[src/rtl/relu_stream_if.sv]
// relu_stream_if: result input bus plus the output valid/ready
// handshake of the activation stage.
interface relu_stream_if #(
  parameter int DATA_WIDTH   = 8,
  parameter int RESULT_WIDTH = 16,
  parameter int INDEX_WIDTH  = 8
);
  logic [RESULT_WIDTH:0]   input_result;
  logic [1:0]              mode;
  logic                    index_clear;
  logic                    input_ready;
  logic                    output_valid;
  logic                    output_ready;
  logic [DATA_WIDTH-1:0]   output_value;
  logic [INDEX_WIDTH-1:0]  output_index;
  logic                    output_last;
  logic                    overflow;
  logic                    clear_overflow;

  modport master (
    output input_result,
    output mode,
    output index_clear,
    output output_ready,
    output clear_overflow,
    input  input_ready,
    input  output_valid,
    input  output_value,
    input  output_index,
    input  output_last,
    input  overflow
  );

  modport slave (
    input  input_result,
    input  mode,
    input  index_clear,
    input  output_ready,
    input  clear_overflow,
    output input_ready,
    output output_valid,
    output output_value,
    output output_index,
    output output_last,
    output overflow
  );
endinterface

[src/rtl/relu_stream_stage.sv]
// relu_stream_stage: requantise, activate, saturate, index and
// buffer MAC results behind a valid/ready output FIFO.
module relu_stream_stage #(
  parameter int DATA_WIDTH   = 8,
  parameter int RESULT_WIDTH = 16,
  parameter int CELL_AMOUNT  = 4,
  parameter int INDEX_WIDTH  = 8,
  parameter int SHIFT        = 0,
  parameter int LEAK_SHIFT   = 3,
  parameter int FIFO_DEPTH   = 4
) (
  input  logic         clk,
  input  logic         rst_n,
  relu_stream_if.slave bus
);
  localparam int LP_AW = $clog2(FIFO_DEPTH);
  localparam int LP_CW = LP_AW + 1;
  localparam int LP_OW = LP_CW + 1;
  localparam int LP_W  =
    ((RESULT_WIDTH > DATA_WIDTH) ? RESULT_WIDTH : DATA_WIDTH) + 2;

  localparam logic [INDEX_WIDTH-1:0] LP_LAST =
    INDEX_WIDTH'(CELL_AMOUNT - 1);
  localparam logic signed [LP_W-1:0] LP_UMAX =
    LP_W'((64'sd1 <<< DATA_WIDTH) - 64'sd1);
  localparam logic signed [LP_W-1:0] LP_SMAX =
    LP_W'((64'sd1 <<< (DATA_WIDTH - 1)) - 64'sd1);
  localparam logic signed [LP_W-1:0] LP_SMIN =
    LP_W'(-(64'sd1 <<< (DATA_WIDTH - 1)));

  // input side
  logic                           w_in_valid;
  logic signed [RESULT_WIDTH-1:0] w_in_data;
  logic                           w_leaky;
  logic                           w_pass;
  logic [LP_OW-1:0]               w_occ;
  logic                           w_ready;
  logic                           w_accept;
  logic                           w_drop;
  logic [INDEX_WIDTH-1:0]         w_idx;
  logic signed [RESULT_WIDTH-1:0] w_shift;
  logic signed [RESULT_WIDTH-1:0] w_act;

  // stage 1: activated, not yet saturated
  logic                           r_s1_valid;
  logic                           r_s1_sgn;
  logic signed [RESULT_WIDTH-1:0] r_s1_val;
  logic [INDEX_WIDTH-1:0]         r_s1_idx;

  logic signed [LP_W-1:0]         w_ext;
  logic signed [LP_W-1:0]         w_clamp;
  logic                           w_unused;

  // stage 2: saturated, ready for the FIFO
  logic                           r_s2_valid;
  logic [DATA_WIDTH-1:0]          r_s2_val;
  logic [INDEX_WIDTH-1:0]         r_s2_idx;
  logic                           r_s2_last;

  // index counter and sticky drop flag
  logic [INDEX_WIDTH-1:0]         r_idx;
  logic                           r_ovf;

  // output FIFO
  logic [DATA_WIDTH-1:0]          r_mem_val  [FIFO_DEPTH];
  logic [INDEX_WIDTH-1:0]         r_mem_idx  [FIFO_DEPTH];
  logic                           r_mem_last [FIFO_DEPTH];
  logic [LP_AW-1:0]               r_wptr;
  logic [LP_AW-1:0]               r_rptr;
  logic [LP_CW-1:0]               r_count;
  logic                           w_out_valid;
  logic                           w_push;
  logic                           w_pop;

  assign w_in_valid = bus.input_result[RESULT_WIDTH];
  assign w_in_data  = bus.input_result[RESULT_WIDTH-1:0];
  assign w_leaky    = (bus.mode == 2'b01);
  assign w_pass     = (bus.mode == 2'b10);

  // Everything in flight counts, so a beat accepted now
  // always has a FIFO slot by the time it arrives.
  assign w_occ = {1'b0, r_count}
               + LP_OW'(r_s1_valid)
               + LP_OW'(r_s2_valid);
  assign w_ready  = rst_n && (w_occ < LP_OW'(FIFO_DEPTH));
  assign w_accept = w_in_valid && w_ready;
  assign w_drop   = w_in_valid && !w_ready;
  assign w_idx    = bus.index_clear ? '0 : r_idx;

  // requantise and apply the activation for the selected mode
  always_comb begin
    w_shift = w_in_data >>> SHIFT;
    w_act   = w_shift;
    unique case (1'b1)
      w_pass:  w_act = w_shift;
      w_leaky: begin
        if (w_shift[RESULT_WIDTH-1])
          w_act = w_shift >>> LEAK_SHIFT;
      end
      default: begin
        if (w_shift[RESULT_WIDTH-1])
          w_act = '0;
      end
    endcase
  end

  // stage 1 register: activated value, mode class, index
  always_ff @(posedge clk or negedge rst_n) begin
    if (!rst_n) begin
      r_s1_valid <= 1'b0;
      r_s1_sgn   <= 1'b0;
      r_s1_val   <= '0;
      r_s1_idx   <= '0;
    end else begin
      r_s1_valid <= w_accept;
      if (w_accept) begin
        r_s1_sgn <= w_leaky || w_pass;
        r_s1_val <= w_act;
        r_s1_idx <= w_idx;
      end
    end
  end

  assign w_ext = {{(LP_W-RESULT_WIDTH){r_s1_val[RESULT_WIDTH-1]}},
                  r_s1_val};

  // saturate: signed range for LEAKY/PASS, unsigned for RELU
  always_comb begin
    w_clamp = w_ext;
    unique case (1'b1)
      r_s1_sgn: begin
        if (w_ext > LP_SMAX)
          w_clamp = LP_SMAX;
        else if (w_ext < LP_SMIN)
          w_clamp = LP_SMIN;
      end
      default: begin
        if (w_ext > LP_UMAX)
          w_clamp = LP_UMAX;
        else if (w_ext[LP_W-1])
          w_clamp = '0;
      end
    endcase
  end

  assign w_unused = ^w_clamp[LP_W-1:DATA_WIDTH];

  // stage 2 register: final value with index and last flag
  always_ff @(posedge clk or negedge rst_n) begin
    if (!rst_n) begin
      r_s2_valid <= 1'b0;
      r_s2_val   <= '0;
      r_s2_idx   <= '0;
      r_s2_last  <= 1'b0;
    end else begin
      r_s2_valid <= r_s1_valid;
      if (r_s1_valid) begin
        r_s2_val  <= w_clamp[DATA_WIDTH-1:0];
        r_s2_idx  <= r_s1_idx;
        r_s2_last <= (r_s1_idx == LP_LAST);
      end
    end
  end

  // cell index: advances per accepted beat, wraps at the last cell
  always_ff @(posedge clk or negedge rst_n) begin
    if (!rst_n) begin
      r_idx <= '0;
    end else if (w_accept) begin
      if (w_idx == LP_LAST)
        r_idx <= '0;
      else
        r_idx <= w_idx + INDEX_WIDTH'(1);
    end else if (bus.index_clear) begin
      r_idx <= '0;
    end
  end

  // sticky drop flag; a drop outranks a clear on the same edge
  always_ff @(posedge clk or negedge rst_n) begin
    if (!rst_n)
      r_ovf <= 1'b0;
    else if (w_drop)
      r_ovf <= 1'b1;
    else if (bus.clear_overflow)
      r_ovf <= 1'b0;
  end

  assign w_out_valid = (r_count != '0);
  assign w_push      = r_s2_valid;
  assign w_pop       = w_out_valid && bus.output_ready;

  // FIFO storage; contents are only visible through a valid head
  always_ff @(posedge clk) begin
    if (w_push) begin
      r_mem_val[r_wptr]  <= r_s2_val;
      r_mem_idx[r_wptr]  <= r_s2_idx;
      r_mem_last[r_wptr] <= r_s2_last;
    end
  end

  // FIFO pointers and occupancy
  always_ff @(posedge clk or negedge rst_n) begin
    if (!rst_n) begin
      r_wptr  <= '0;
      r_rptr  <= '0;
      r_count <= '0;
    end else begin
      if (w_push)
        r_wptr <= r_wptr + LP_AW'(1);
      if (w_pop)
        r_rptr <= r_rptr + LP_AW'(1);
      if (w_push && !w_pop)
        r_count <= r_count + LP_CW'(1);
      else if (w_pop && !w_push)
        r_count <= r_count - LP_CW'(1);
    end
  end

  assign bus.input_ready  = w_ready;
  assign bus.overflow     = r_ovf;
  assign bus.output_valid = w_out_valid;
  assign bus.output_value =
    w_out_valid ? r_mem_val[r_rptr] : '0;
  assign bus.output_index =
    w_out_valid ? r_mem_idx[r_rptr] : '0;
  assign bus.output_last  =
    w_out_valid ? r_mem_last[r_rptr] : 1'b0;
endmodule

[src/flat_wrapper.sv]
// flat-port wrapper written by rule: the top's interface ports become plain ports
module relu_stream_stage_flat 
#(
  parameter int DATA_WIDTH   = 8,
  parameter int RESULT_WIDTH = 16,
  parameter int CELL_AMOUNT  = 4,
  parameter int INDEX_WIDTH  = 8,
  parameter int SHIFT        = 0,
  parameter int LEAK_SHIFT   = 3,
  parameter int FIFO_DEPTH   = 4
)
  (clk, rst_n, bus_input_result, bus_mode, bus_index_clear, bus_output_ready, bus_clear_overflow, bus_input_ready, bus_output_valid, bus_output_value, bus_output_index, bus_output_last, bus_overflow);
  relu_stream_if #(.DATA_WIDTH(DATA_WIDTH), .RESULT_WIDTH(RESULT_WIDTH), .INDEX_WIDTH(INDEX_WIDTH)) bus_i ();
  input  logic clk;
  input  logic rst_n;
  input wire logic [$bits(bus_i.input_result)-1:0] bus_input_result;
  input wire logic [$bits(bus_i.mode)-1:0] bus_mode;
  input wire logic [$bits(bus_i.index_clear)-1:0] bus_index_clear;
  input wire logic [$bits(bus_i.output_ready)-1:0] bus_output_ready;
  input wire logic [$bits(bus_i.clear_overflow)-1:0] bus_clear_overflow;
  output wire logic [$bits(bus_i.input_ready)-1:0] bus_input_ready;
  output wire logic [$bits(bus_i.output_valid)-1:0] bus_output_valid;
  output wire logic [$bits(bus_i.output_value)-1:0] bus_output_value;
  output wire logic [$bits(bus_i.output_index)-1:0] bus_output_index;
  output wire logic [$bits(bus_i.output_last)-1:0] bus_output_last;
  output wire logic [$bits(bus_i.overflow)-1:0] bus_overflow;
  assign bus_i.input_result = bus_input_result;
  assign bus_i.mode = bus_mode;
  assign bus_i.index_clear = bus_index_clear;
  assign bus_i.output_ready = bus_output_ready;
  assign bus_i.clear_overflow = bus_clear_overflow;
  assign bus_input_ready = bus_i.input_ready;
  assign bus_output_valid = bus_i.output_valid;
  assign bus_output_value = bus_i.output_value;
  assign bus_output_index = bus_i.output_index;
  assign bus_output_last = bus_i.output_last;
  assign bus_overflow = bus_i.overflow;
  relu_stream_stage #(.DATA_WIDTH(DATA_WIDTH), .RESULT_WIDTH(RESULT_WIDTH), .CELL_AMOUNT(CELL_AMOUNT), .INDEX_WIDTH(INDEX_WIDTH), .SHIFT(SHIFT), .LEAK_SHIFT(LEAK_SHIFT), .FIFO_DEPTH(FIFO_DEPTH)) u_core (.clk(clk), .rst_n(rst_n), .bus(bus_i));
endmodule
[config.mk]
export PLATFORM = ihp-sg13g2
export DESIGN_NAME = relu_stream_stage_flat
export DESIGN_NICKNAME = d
export VERILOG_FILES = /design/src/rtl/relu_stream_if.sv /design/src/rtl/relu_stream_stage.sv /design/src/flat_wrapper.sv
export SDC_FILE = /design/constraint.sdc
export NUM_CORES = 1
export LEC_CHECK = 0
export ABC_AREA = 1
export BUFFER_PORTS_ARGS = -buffer_cell sg13g2_buf_2
export CAP_MARGIN = 40
export CORE_MARGIN = 35
export CORE_UTILIZATION = 50
export CTS_CLUSTER_DIAMETER = 80
export DETAILED_ROUTE_END_ITERATION = 10
export GPL_TIMING_DRIVEN = 0
export PLACE_DENSITY = 0.72
export SLEW_MARGIN = 40
export SYNTH_ARGS = -nofsm -noshare
export SYNTH_HDL_FRONTEND = slang
export SYNTH_SLANG_ARGS = --single-unit
[constraint.sdc]
create_clock -name clk -period 2.7 [get_ports clk]
set_input_delay 0.135 -clock clk [delete_from_list [all_inputs] [get_ports clk]]
set_output_delay 0.135 -clock clk [all_outputs]
set_load 0.05 [all_outputs]
==> flow_summary.toml, run 1 <==
[status]
status = "finished, violations left"
violations = "fanout limit"

[synth]
synth_area_per_cell_um2 = 16.2
synth-seq-cells = 128
synth_top_area_cell = "dfrbpq_1"
yosysMostFrequentCell = "dfrbpq_1"
syn_area_um2 = 10700
synth_ff_type = "dfrbpq_1"
synth_cell_type_count = 25
netlist_top_cells_area = "dfrbpq_1 (58%), o21ai_1 (10%), nand2_1 (7.1%)"
synthTopCellsByCount = "dfrbpq_1 (128), o21ai_1 (118), nand2_1 (105), inv_1 (65), a21oi_1 (63)"
synth_cells = 665
yosys_warnings = 1
synth_top_area_share_pct = 58.4
ys_seq_area_share_pct = 58.4

[global_route]
track_usage_pct = 6.26
antenna_found_initial = 0
overflow = 0
grt_pass1_wl_um = 34800
grt_pass1_vias = 5304
grt_start_max_net_pins = 17

[power_and_ir_drop]
p_clk_share_pct = 31.5
ir_drop_v = 0.0109
p_sw_w = 0.00215
switching_share_pct = 27.6
pwr-share-seq_pct = 44.5
leakagePower_nw = 562
p_int_w = 0.00565
powerDensity_nw_per_um2 = 571
p_comb_share_pct = 24.0

[timing]
hold_viol_final = 0
post-route-min-period_ns = 1.87
worst_pin_slew_ns = 0.339
rsz0062_at_grt = "false"
timing.slew.headroom_pct = 86.5
fin_crit_sh_pct = 69.4
tns_ns = 0
setup_viol = 0
fmax_ghz = 0.533
drv_fanout = 1
fin_skew_ns = 0.00681
slew_viol_final = 0

[worst_setup_path]
cp.required_ns = 2.57
path_delay_family = "buffers and inverters"
setup.worst_path.start_class = "flop"
slowest_stage = "buf_1"
cp-end-kind = "primary output"
cp.arrival_ns = 1.74
cp_max_fo = 8
worstSetupPathType = "reg2out"
cp_num_buf_inv = 6
max_stage_delay_ns = 0.19
crit_chain = "buf_1 -> buf_1 -> inv_1 -> buf_1 -> buf_1 -> a21oi_1 -> o21ai_1 -> a21oi_1 -> buf_2"
worst_path_most_repeated_cell = "buf_1"

[cells_and_area]
syn2layout_area_growth_pct = 27.0
drive_above_1_share_pct = 11.6
fin_util_pct = 64.9
diodes = 0
nets = 906

[route]
dr.first_iter.drc_count = 309
ant_nets = 0
via_per_inst = 5.99
wl_um = 22100
wl_per_cell_um = 25.1
firstDrtPassIters = 4
drcViolationCount = 0
vias = 5272

[clock_tree]
cts_root_buf = "buf_8"
cts_made_buffers = 49
cts.sinks = 128
clk_path_buf_depth = 3
cts_tree = "built"
cts.clk_slew.worst_paths_ns = 0.02
ctsResizeCount = 0
cts_hold_buffers = 13
postCtsSetupBuffers = 0
clk_latency_ns = 0.37
cts_max_level = 5

[floorplan]
dieWidth_um = 217
start_util_pct = 51.1
die_h_um = 217
dieArea_um2 = 46900
ioPinCount = 44
core_um2 = 21000
rows = 38
tap_cells = 0

[worst_hold_path]
holdCritPathClass = "in2reg"

[placed_design]
gp_congestion = 0.531
port_buffers = 43
dpl.hpwl_um = 16600

[job]
cap_viol_max_count = 0
layout by cell type (no fill, tap or decap), drive strengths merged:
master         n
buf          177
dfrbpq       128
o21ai        118
nand2        107
tiehi         68
inv           66
a21oi         63
nand2b        34
nor2          32
nand3         24
a22oi         20
dlygate4sd3   13
nor2b          7
xnor2          6
nor3           5
and2           3
nand4          3
mux2           2
xor2           2
nor4           2
registers in the layout, indices dropped and copies added (netlist names):
register	count
u_core.r_wptr	2
u_core.r_s1_idx	8
u_core.r_s1_sgn	1
u_core.r_idx	8
u_core.r_count	3
u_core.r_mem_val	32
u_core.r_mem_last	4
u_core.r_rptr	2
u_core.r_s2_last	1
u_core.r_s2_val	8
u_core.r_s2_idx	8
u_core.r_mem_idx	32
u_core.bus.overflow	1
u_core.r_s1_val	16
u_core.r_s1_valid	1
u_core.r_s2_valid	1
final timing paths:
path,slack (ns),to,start,cells after the start
setup / recovery,0.83,bus_output_value[1],u_core.r_rptr[0]$_DFFE_PN0P_,9
hold / removal,0.02,u_core.r_s1_val[8]$_DFFE_PN0P_,bus_input_result[8],3
setup reg to reg,1.27,u_core.r_s1_val[9]$_DFFE_PN0P_,u_core.r_count[0]$_DFFE_PN0P_,12
hold reg to reg,0.27,u_core.r_s2_valid$_DFF_PN0_,u_core.r_s1_valid$_DFF_PN0_,0
max in group asynchronous,2.01,u_core.r_s1_sgn$_DFFE_PN0P_,rst_n,4
min in group asynchronous,0.12,u_core.r_s2_idx[3]$_DFFE_PN0P_,rst_n,2
power by group through the flow:
| stage | sequential [W] | combinational (W) | clock [W] |
|---|---|---|---|
| finish | 0.00347 | 0.00187 | 0.00245 |
| floorplan | 0.00343 | 0.00128 | 0 |
| detailed placement | 0.00349 | 0.00185 | 0 |
| global placement | 0.00347 | 0.00174 | 0 |
| global route | 0.00351 | 0.00206 | 0.00256 |
| CTS | 0.00347 | 0.00188 | 0.00246 |
area by class of cell:
class,count,area (um2)
buffer,42,336
clock buffer,49,1500
fill,1008,7380
inverter,66,365
multi-input combinational,428,3770
sequential,128,6270
tie,68,494
timing repair buffer,99,914
per-layer routing:
layer | global-route usage, % | wire length [um] | vias to the layer above
Metal5 | 0 | 0 | -
Metal4 | 0.136 | 958 | 0
Metal3 | 9.91 | 9570 | 167
Metal2 | 15.6 | 11500 | 2427
Metal1 | - | - | 2678
stage by stage:
stage | hold slack [ns] | instances | setup slack [ns] | power [W] | cell area, um2
floorplan | 0.216 | 732 | 1.35 | 0.00471 | 11200
global placement | 0.266 | 775 | 0.790 | 0.00520 | 11600
detailed placement | 0.270 | 818 | 0.741 | 0.00533 | 11900
CTS | 0.00221 | 880 | 0.809 | 0.00781 | 13600
global route | 0.00233 | 880 | 0.657 | 0.00814 | 13600
finish | 0.0166 | 880 | 0.826 | 0.00780 | 13600
worst reg2reg max path, stage delays in order, from the launching register on:
cell and delay, ns:
dfrbpq_1 0.18, buf_8 0.08, nand2_1 0.04, nand2_2 0.05
nand2_2 0.04, nand3_1 0.07, buf_4 0.10, inv_1 0.04
buf_1 0.10, buf_1 0.16, buf_1 0.13, buf_1 0.18
a21oi_1 0.11
cells by family (layout without fill, tap and decap cells):
kind of cell | Yosys count | count (layout) | synth area share [%]
AO/OA/AOI/OAI | 201 | 201 | 17.3
buffers and inverters | 108 | 256 | 6.52
other | 1 | 68 | 0.0675
XOR/XNOR | 8 | 8 | 1.08
flip-flops | 128 | 128 | 58.4
multiplexers | 2 | 2 | 0.338
AND/OR/NAND/NOR | 217 | 217 | 16.3
Note: power is estimated with default switching activity, not from simulation.
==> run 2: changes to the inputs <==
--- a/config.mk
+++ b/config.mk
@@ -5,7 +5,7 @@
 export SDC_FILE = /design/constraint.sdc
 export NUM_CORES = 1
 export LEC_CHECK = 0
-export ABC_AREA = 1
+export ABC_AREA = 0
 export BUFFER_PORTS_ARGS = -buffer_cell sg13g2_buf_2
 export CAP_MARGIN = 40
 export CORE_MARGIN = 35
@@ -13,7 +13,7 @@
 export CTS_CLUSTER_DIAMETER = 80
 export DETAILED_ROUTE_END_ITERATION = 10
 export GPL_TIMING_DRIVEN = 0
-export PLACE_DENSITY = 0.72
+export PLACE_DENSITY = 0.75
 export SLEW_MARGIN = 40
 export SYNTH_ARGS = -nofsm -noshare
 export SYNTH_HDL_FRONTEND = slang
==> constraint.sdc (replaced) <==
create_clock -name clk -period 1.64 [get_ports clk]
set_input_delay 0.082 -clock clk [delete_from_list [all_inputs] [get_ports clk]]
set_output_delay 0.082 -clock clk [all_outputs]
set_load 0.05 [all_outputs]
==> run 2 against run 1 <==
- the run still ends with fanout limit unresolved
- non-clock buffer count down 11
- critical path type unchanged
- register-to-register slack worse by 1.2 ns
- area after synthesis down 1.7%
- combinational power up 43%
- largest cell class unchanged
- clock power up 63%
- die area down 1.1%
- flip-flop and latch count unchanged
- sequential share of layout area about the same
- critical endpoint is now bus_output_index[6]
- sequential power up 58%
- global-route usage down 0.83 points
==> flow_summary.toml, run 2 <==
[power_and_ir_drop]
powerDensity_nw_per_um2 = 890
ir_drop_v = 0.0184
leakagePower_nw = 537
total_power_w = 0.0121

[cells_and_area]
final_area_um2 = 13600
ff_latch_area_um2 = 6270
fillers = 875
final_common_cell = "dfrbpq_1"
final_cell_count_no_fill = 664
diodes = 0
final_cell_mix = "dfrbpq_1 (128), mux2_1 (88), tiehi (68), buf_2 (54), buf_8 (40)"
top_regs = "u_core.r_mem_idx (32), u_core.r_mem_val (32), u_core.r_s1_val (16)"
drive_above_1_share_pct = 18.7
nets = 690
multi_input_area_um2 = 3880
syn2layout_area_growth_pct = 29.1

[placed_design]
port_buffers = 42
place_inst = 595
dpl-instance-area_um2 = 11700
dpl.hpwl_um = 13800
gp_congestion = 0.509

[worst_hold_path]
hp-start = "bus_mode[0]"
whs_endpoint = "u_core.r_s1_val[15]$_DFFE_PN0P_"
holdCritPathClass = "in2reg"
min_path_cells = 4

[global_route]
grt_start_max_net_pins = 17
grt_pass1_wl_um = 28800
antenna_found_initial = 0
overflow = 0
grt_pass1_vias = 4292
grtUsagemetal4_pct = 0.0473
busiest_layer = "Metal2"
use_metal2_pct = 13.3
track_usage_pct = 5.43
grtUsagemetal3_pct = 8.86

[timing]
drv_fanout = 1
hold_viol_final = 0
fin_skew_ns = 0.00613
worst_pin_slew_ns = 0.295
worst_hold_slack_ns = 0.0213
timing.slew.headroom_pct = 88.2
slew_viol_final = 0
fin_crit_sh_pct = 93.9
fmax_ghz = 0.649
post-route-min-period_ns = 1.54
setup_viol = 0
rsz0062_at_grt = "false"

[worst_setup_path]
cp-end-kind = "primary output"
crit_chain = "buf_2 -> buf_2 -> buf_2 -> buf_4 -> mux4_1 -> and2_1 -> buf_2"
timing.rr.end = "u_core.r_s1_val[8]$_DFFE_PN0P_"
setup.worst_path.start_class = "flop"
cp.arrival_ns = 1.46
rrSetupSlack_ns = 0.11
worst_path_most_repeated_cell = "buf_2"
slowest_stage = "dfrbpq_1"
rr_startpoint = "u_core.r_s1_valid$_DFF_PN0_"
cp.required_ns = 1.56
cp_num_buf_inv = 5
max_stage_delay_ns = 0.17
worstSetupPathType = "reg2out"
cp_max_fo = 8
path_delay_family = "buffers and inverters"
r2r_cells = 11

[floorplan]
tap_cells = 0
core_um2 = 20300
dieArea_um2 = 46400
dieWidth_um = 215
die_h_um = 215
ioPinCount = 44
start_util_pct = 52.1
rows = 37

[synth]
synth_area_per_cell_um2 = 23.4
synth-seq-cells = 128
synth_top_area_cell = "dfrbpq_1"
synth_cell_type_count = 30
yosys_warnings = 1
synth_cells = 452
ys_seq_area_share_pct = 59.4
synth_ff_type = "dfrbpq_1"
syn_area_um2 = 10600
synthTopCellsByCount = "dfrbpq_1 (128), mux2_1 (88), nor2_1 (28), a21oi_1 (26), and2_1 (20)"
yosysMostFrequentCell = "dfrbpq_1"
synth_top_area_share_pct = 59.4
netlist_top_cells_area = "dfrbpq_1 (59%), mux2_1 (15%), mux4_1 (6.1%)"

[clock_tree]
clk_latency_ns = 0.36
cts_root_buf = "buf_8"
cts_max_level = 5
cts.clk_slew.worst_paths_ns = 0.02
clk_path_buf_depth = 3
cts_tree = "built"
cts_made_buffers = 49
cts.sinks = 128

[route]
via_per_inst = 5.93
firstDrtPassIters = 4
ant_nets = 0
vias = 3935
wl_per_cell_um = 27.9
drcViolationCount = 0
dr.first_iter.drc_count = 155
wl_um = 18500

[status]
status = "finished, violations left"
violations = "fanout limit"

[job]
cap_viol_max_count = 0
[run 2: per-layer routing]
layer | share of wire [%] | wire length (um)
Metal5 | 0.075 | 14
Metal4 | 1.5 | 279
Metal3 | 44 | 8180
Metal2 | 54 | 10100
[run 2: logic make-up (layout without fill, tap and decap cells)]
group	count (synthesis)	after routing	synth area share, %
other	1	68	0.0687
multiplexers	105	105	21.2
XOR/XNOR	8	8	1.10
AND/OR/NAND/NOR	103	103	8.52
AO/OA/AOI/OAI	63	63	5.83
buffers and inverters	44	189	3.88
flip-flops	128	128	59.4
[run 2: repair_timing]
item	4_1_cts	5_1_grt
setup buffers	0	0
gates resized for setup	22	6
setup endpoints to repair	14	18
pin swaps	0	1
hold buffers	21	0
endpoints found under the hold margin	20	0
[run 2: worst max path at each step]
stage | startpoint | end | slack (ns) | cells past startpoint
after floorplan | u_core.r_s1_valid$_DFF_PN0_ | u_core.bus.overflow$_DFFE_PN0P_ | 0.46 | 4
after global routing | u_core.r_rptr[1]$_DFFE_PN0P_ | bus_output_index[6] | 0.004 | 7
after CTS | u_core.r_rptr[0]$_DFFE_PN0P_ | bus_output_index[6] | 0.01 | 7
after detailed placement | u_core.r_rptr[0]$_DFFE_PN0P_ | bus_output_value[2] | -0.20 | 7
after global placement | rst_n | u_core.r_s1_idx[7]$_DFFE_PN0P_ | 0.0003 | 6
final | u_core.r_rptr[1]$_DFFE_PN0P_ | bus_output_index[6] | 0.1 | 7
[run 2: final cells by class]
type | count | share of cell area [%]
Buffer | 33 | 2.57
Timing Repair Buffer | 97 | 7.94
Sequential cell | 128 | 46.0
Inverter | 10 | 0.399
Multi-Input combinational cell | 279 | 28.4
Clock buffer | 49 | 11.0
Tie cell | 68 | 3.62
[run 2: worst min-delay path: stages]
cell and delay [ns]:
buf_2 0.07, xor2_1 0.09, nand3_1 0.06, o21ai_1 0.04
[run 2: report_power, final]
part | internal, W | switching, W | total, W
Combinational | 0.00143 | 0.00124 | 0.00267
Clock | 0.00288 | 0.00112 | 0.00400
Sequential | 0.00516 | 0.000308 | 0.00547
[run 2: stage by stage]
stage | setup TNS [ns] | setup slack [ns] | util, %
after CTS | 0 | 0.0108 | 67.2
after global placement | 0 | 0.000301 | 56.4
after global routing | 0 | 0.00430 | 67.3
after detailed placement | -2.29 | -0.197 | 57.6
after floorplan | 0 | 0.457 | -
final | 0 | 0.0993 | 67.3
==> run 3: changes to the inputs <==
--- a/config.mk
+++ b/config.mk
@@ -14,6 +14,7 @@
 export DETAILED_ROUTE_END_ITERATION = 10
 export GPL_TIMING_DRIVEN = 0
 export PLACE_DENSITY = 0.75
+export SETUP_SLACK_MARGIN = 0.2
 export SLEW_MARGIN = 40
 export SYNTH_ARGS = -nofsm -noshare
 export SYNTH_HDL_FRONTEND = slang
==> run 3 against run 2 <==
- the run still ends with fanout limit unresolved
- wire length is 3.8% higher
- clock skew hardly changed
- count of clock-buffer cells in the layout stayed put
- via count is 1.7% higher
- cell area is 3.2% higher
- critical path type unchanged
- critical endpoint is now bus_output_index[3]
- largest cell class unchanged
- largest power group unchanged
==> flow_summary.toml, run 3 (synthesis gave the netlist of run 2 again) <==
[floorplan]
tap_cells = 0
start_util_pct = 52.1
core_um2 = 20300
rows = 37
dieWidth_um = 215
ioPinCount = 44
dieArea_um2 = 46400
die_h_um = 215

[worst_setup_path]
worstSetupPathType = "reg2out"
rr_startpoint = "u_core.r_count[1]$_DFFE_PN0P_"
rrSetupSlack_ns = 0.25
timing.rr.end = "u_core.r_s1_val[8]$_DFFE_PN0P_"
slowest_stage = "dfrbpq_2"
cp-end-kind = "primary output"
cp.arrival_ns = 1.37
cp.required_ns = 1.56
cp_max_fo = 6
setup.worst_path.start_class = "flop"
crit_chain = "buf_8 -> buf_16 -> or3_1 -> buf_8 -> buf_16 -> buf_1 -> and2_1 -> buf_2"
r2r_cells = 12
max_stage_delay_ns = 0.18

[power_and_ir_drop]
leakagePower_nw = 524
powerDensity_nw_per_um2 = 901
ir_drop_v = 0.0188

[clock_tree]
cts.clk_slew.worst_paths_ns = 0.02
clk_path_buf_depth = 3
cts.sinks = 128
cts_root_buf = "buf_8"
cts_tree = "built"
cts_made_buffers = 49
cts_max_level = 5
clk_latency_ns = 0.36

[global_route]
grt_pass1_wl_um = 29700
grt_start_max_net_pins = 17
overflow = 0
antenna_found_initial = 0
track_usage_pct = 5.59
grt_pass1_vias = 4358

[timing]
setup_viol = 0
slew_viol_final = 0
post-route-min-period_ns = 1.45
worst_pin_slew_ns = 0.300
setup_ws_ns = 0.189
fin_skew_ns = 0.00645
drv_fanout = 1
timing.slew.headroom_pct = 88.0
hold_viol_final = 0
rsz0062_at_grt = "true"
fmax_ghz = 0.689
fin_crit_sh_pct = 88.5

[worst_hold_path]
min_path_cells = 4
hp-start = "bus_mode[0]"
holdCritPathClass = "in2reg"
whs_endpoint = "u_core.r_s1_val[15]$_DFFE_PN0P_"

[route]
dr_wl_metal3_um = 8380
vias = 4001
dr_wl_metal4_um = 241
wl_per_cell_um = 28.5
dr.first_iter.drc_count = 167
drcViolationCount = 0
firstDrtPassIters = 4
wl_metal2_um = 10600
via_per_inst = 5.93
ant_nets = 0
wl_um = 19200

[cells_and_area]
diodes = 0
nets = 701
drive_above_1_share_pct = 20.3
final_common_cell = "dfrbpq_1"
final_area_um2 = 14100
final_cell_mix = "dfrbpq_1 (127), mux2_1 (88), tiehi (68), buf_2 (53), buf_8 (49)"
top_regs = "u_core.r_mem_idx (32), u_core.r_mem_val (32), u_core.r_s1_val (16)"
syn2layout_area_growth_pct = 33.2
fin_util_pct = 69.4

[placed_design]
dp_slack_ns = -0.197
port_buffers = 42
dpl.hpwl_um = 13800
gp_congestion = 0.509
dpl-instance-area_um2 = 11700

[status]
violations = "fanout limit"
status = "finished, violations left"

[job]
cap_viol_max_count = 0
-- run 3: final cells by class --
class                      count  area, um2
timing repair buffer         107       1420
buffer                        34        450
sequential                   128       6270
fill                         838       6200
inverter                      10       54.4
multi-input combinational    279       3880
clock buffer                  49       1500
tie                           68        494
-- run 3: worst max-delay path, delay by kind of cell (launching register included) --
kind | cells | cell delay [ns]
flops | 1 | 0.18
simple gates | 2 | 0.27
buf+inv | 6 | 0.56
-- run 3: per-layer routing --
metal   global-route usage [%]  vias up  part of all wire, %
Metal2                    13.8     1823                   55
Metal5                       0        -                0.026
Metal3                    8.97       51                   44
Metal1                       -     2125                    -
Metal4                  0.0473        2                  1.3
-- run 3: power breakdown --
part	internal, W	total (W)	switching, W
registers	0.00516	0.00548	0.000316
logic	0.00185	0.00319	0.00134
clock network	0.00288	0.00401	0.00113
-- run 3: through the flow --
stage / power (W) / hold slack, ns / std cells / TNS [ns]
finish: 0.0127 / 0.0219 / 675 / 0
global route: 0.0131 / 0.0203 / 675 / 0
CTS: 0.0125 / 0.00666 / 668 / 0
detailed placement: 0.00800 / 0.220 / 595 / -2.29
global placement: 0.00785 / 0.213 / 561 / 0
floorplan: 0.00729 / 0.179 / 519 / 0
-- run 3: worst max path at each step --
stage / start / endpoint / slack, ns / cells past startpoint
6_report: u_core.r_count[1]$_DFFE_PN0P_ / bus_output_index[3] / 0.19 / 8
3_3_place_gp: rst_n / u_core.r_s1_idx[7]$_DFFE_PN0P_ / 0.0003 / 6
5_1_grt: u_core.r_count[1]$_DFFE_PN0P_ / bus_output_value[5] / 0.12 / 9
4_1_cts: u_core.r_rptr[1]$_DFFE_PN0P_ / bus_output_value[2] / 0.20 / 7
2_1_floorplan: u_core.r_s1_valid$_DFF_PN0_ / u_core.bus.overflow$_DFFE_PN0P_ / 0.46 / 4
3_5_place_dp: u_core.r_rptr[0]$_DFFE_PN0P_ / bus_output_value[2] / -0.20 / 7
-- run 3: timing repair --
action / CTS / global route
pin swaps: 1 / 2
setup endpoints to repair: 57 / 33
setup buffers: 3 / 7
gates resized for setup: 49 / 23
endpoints found under the hold margin: 20 / 0
hold buffers: 21 / 0
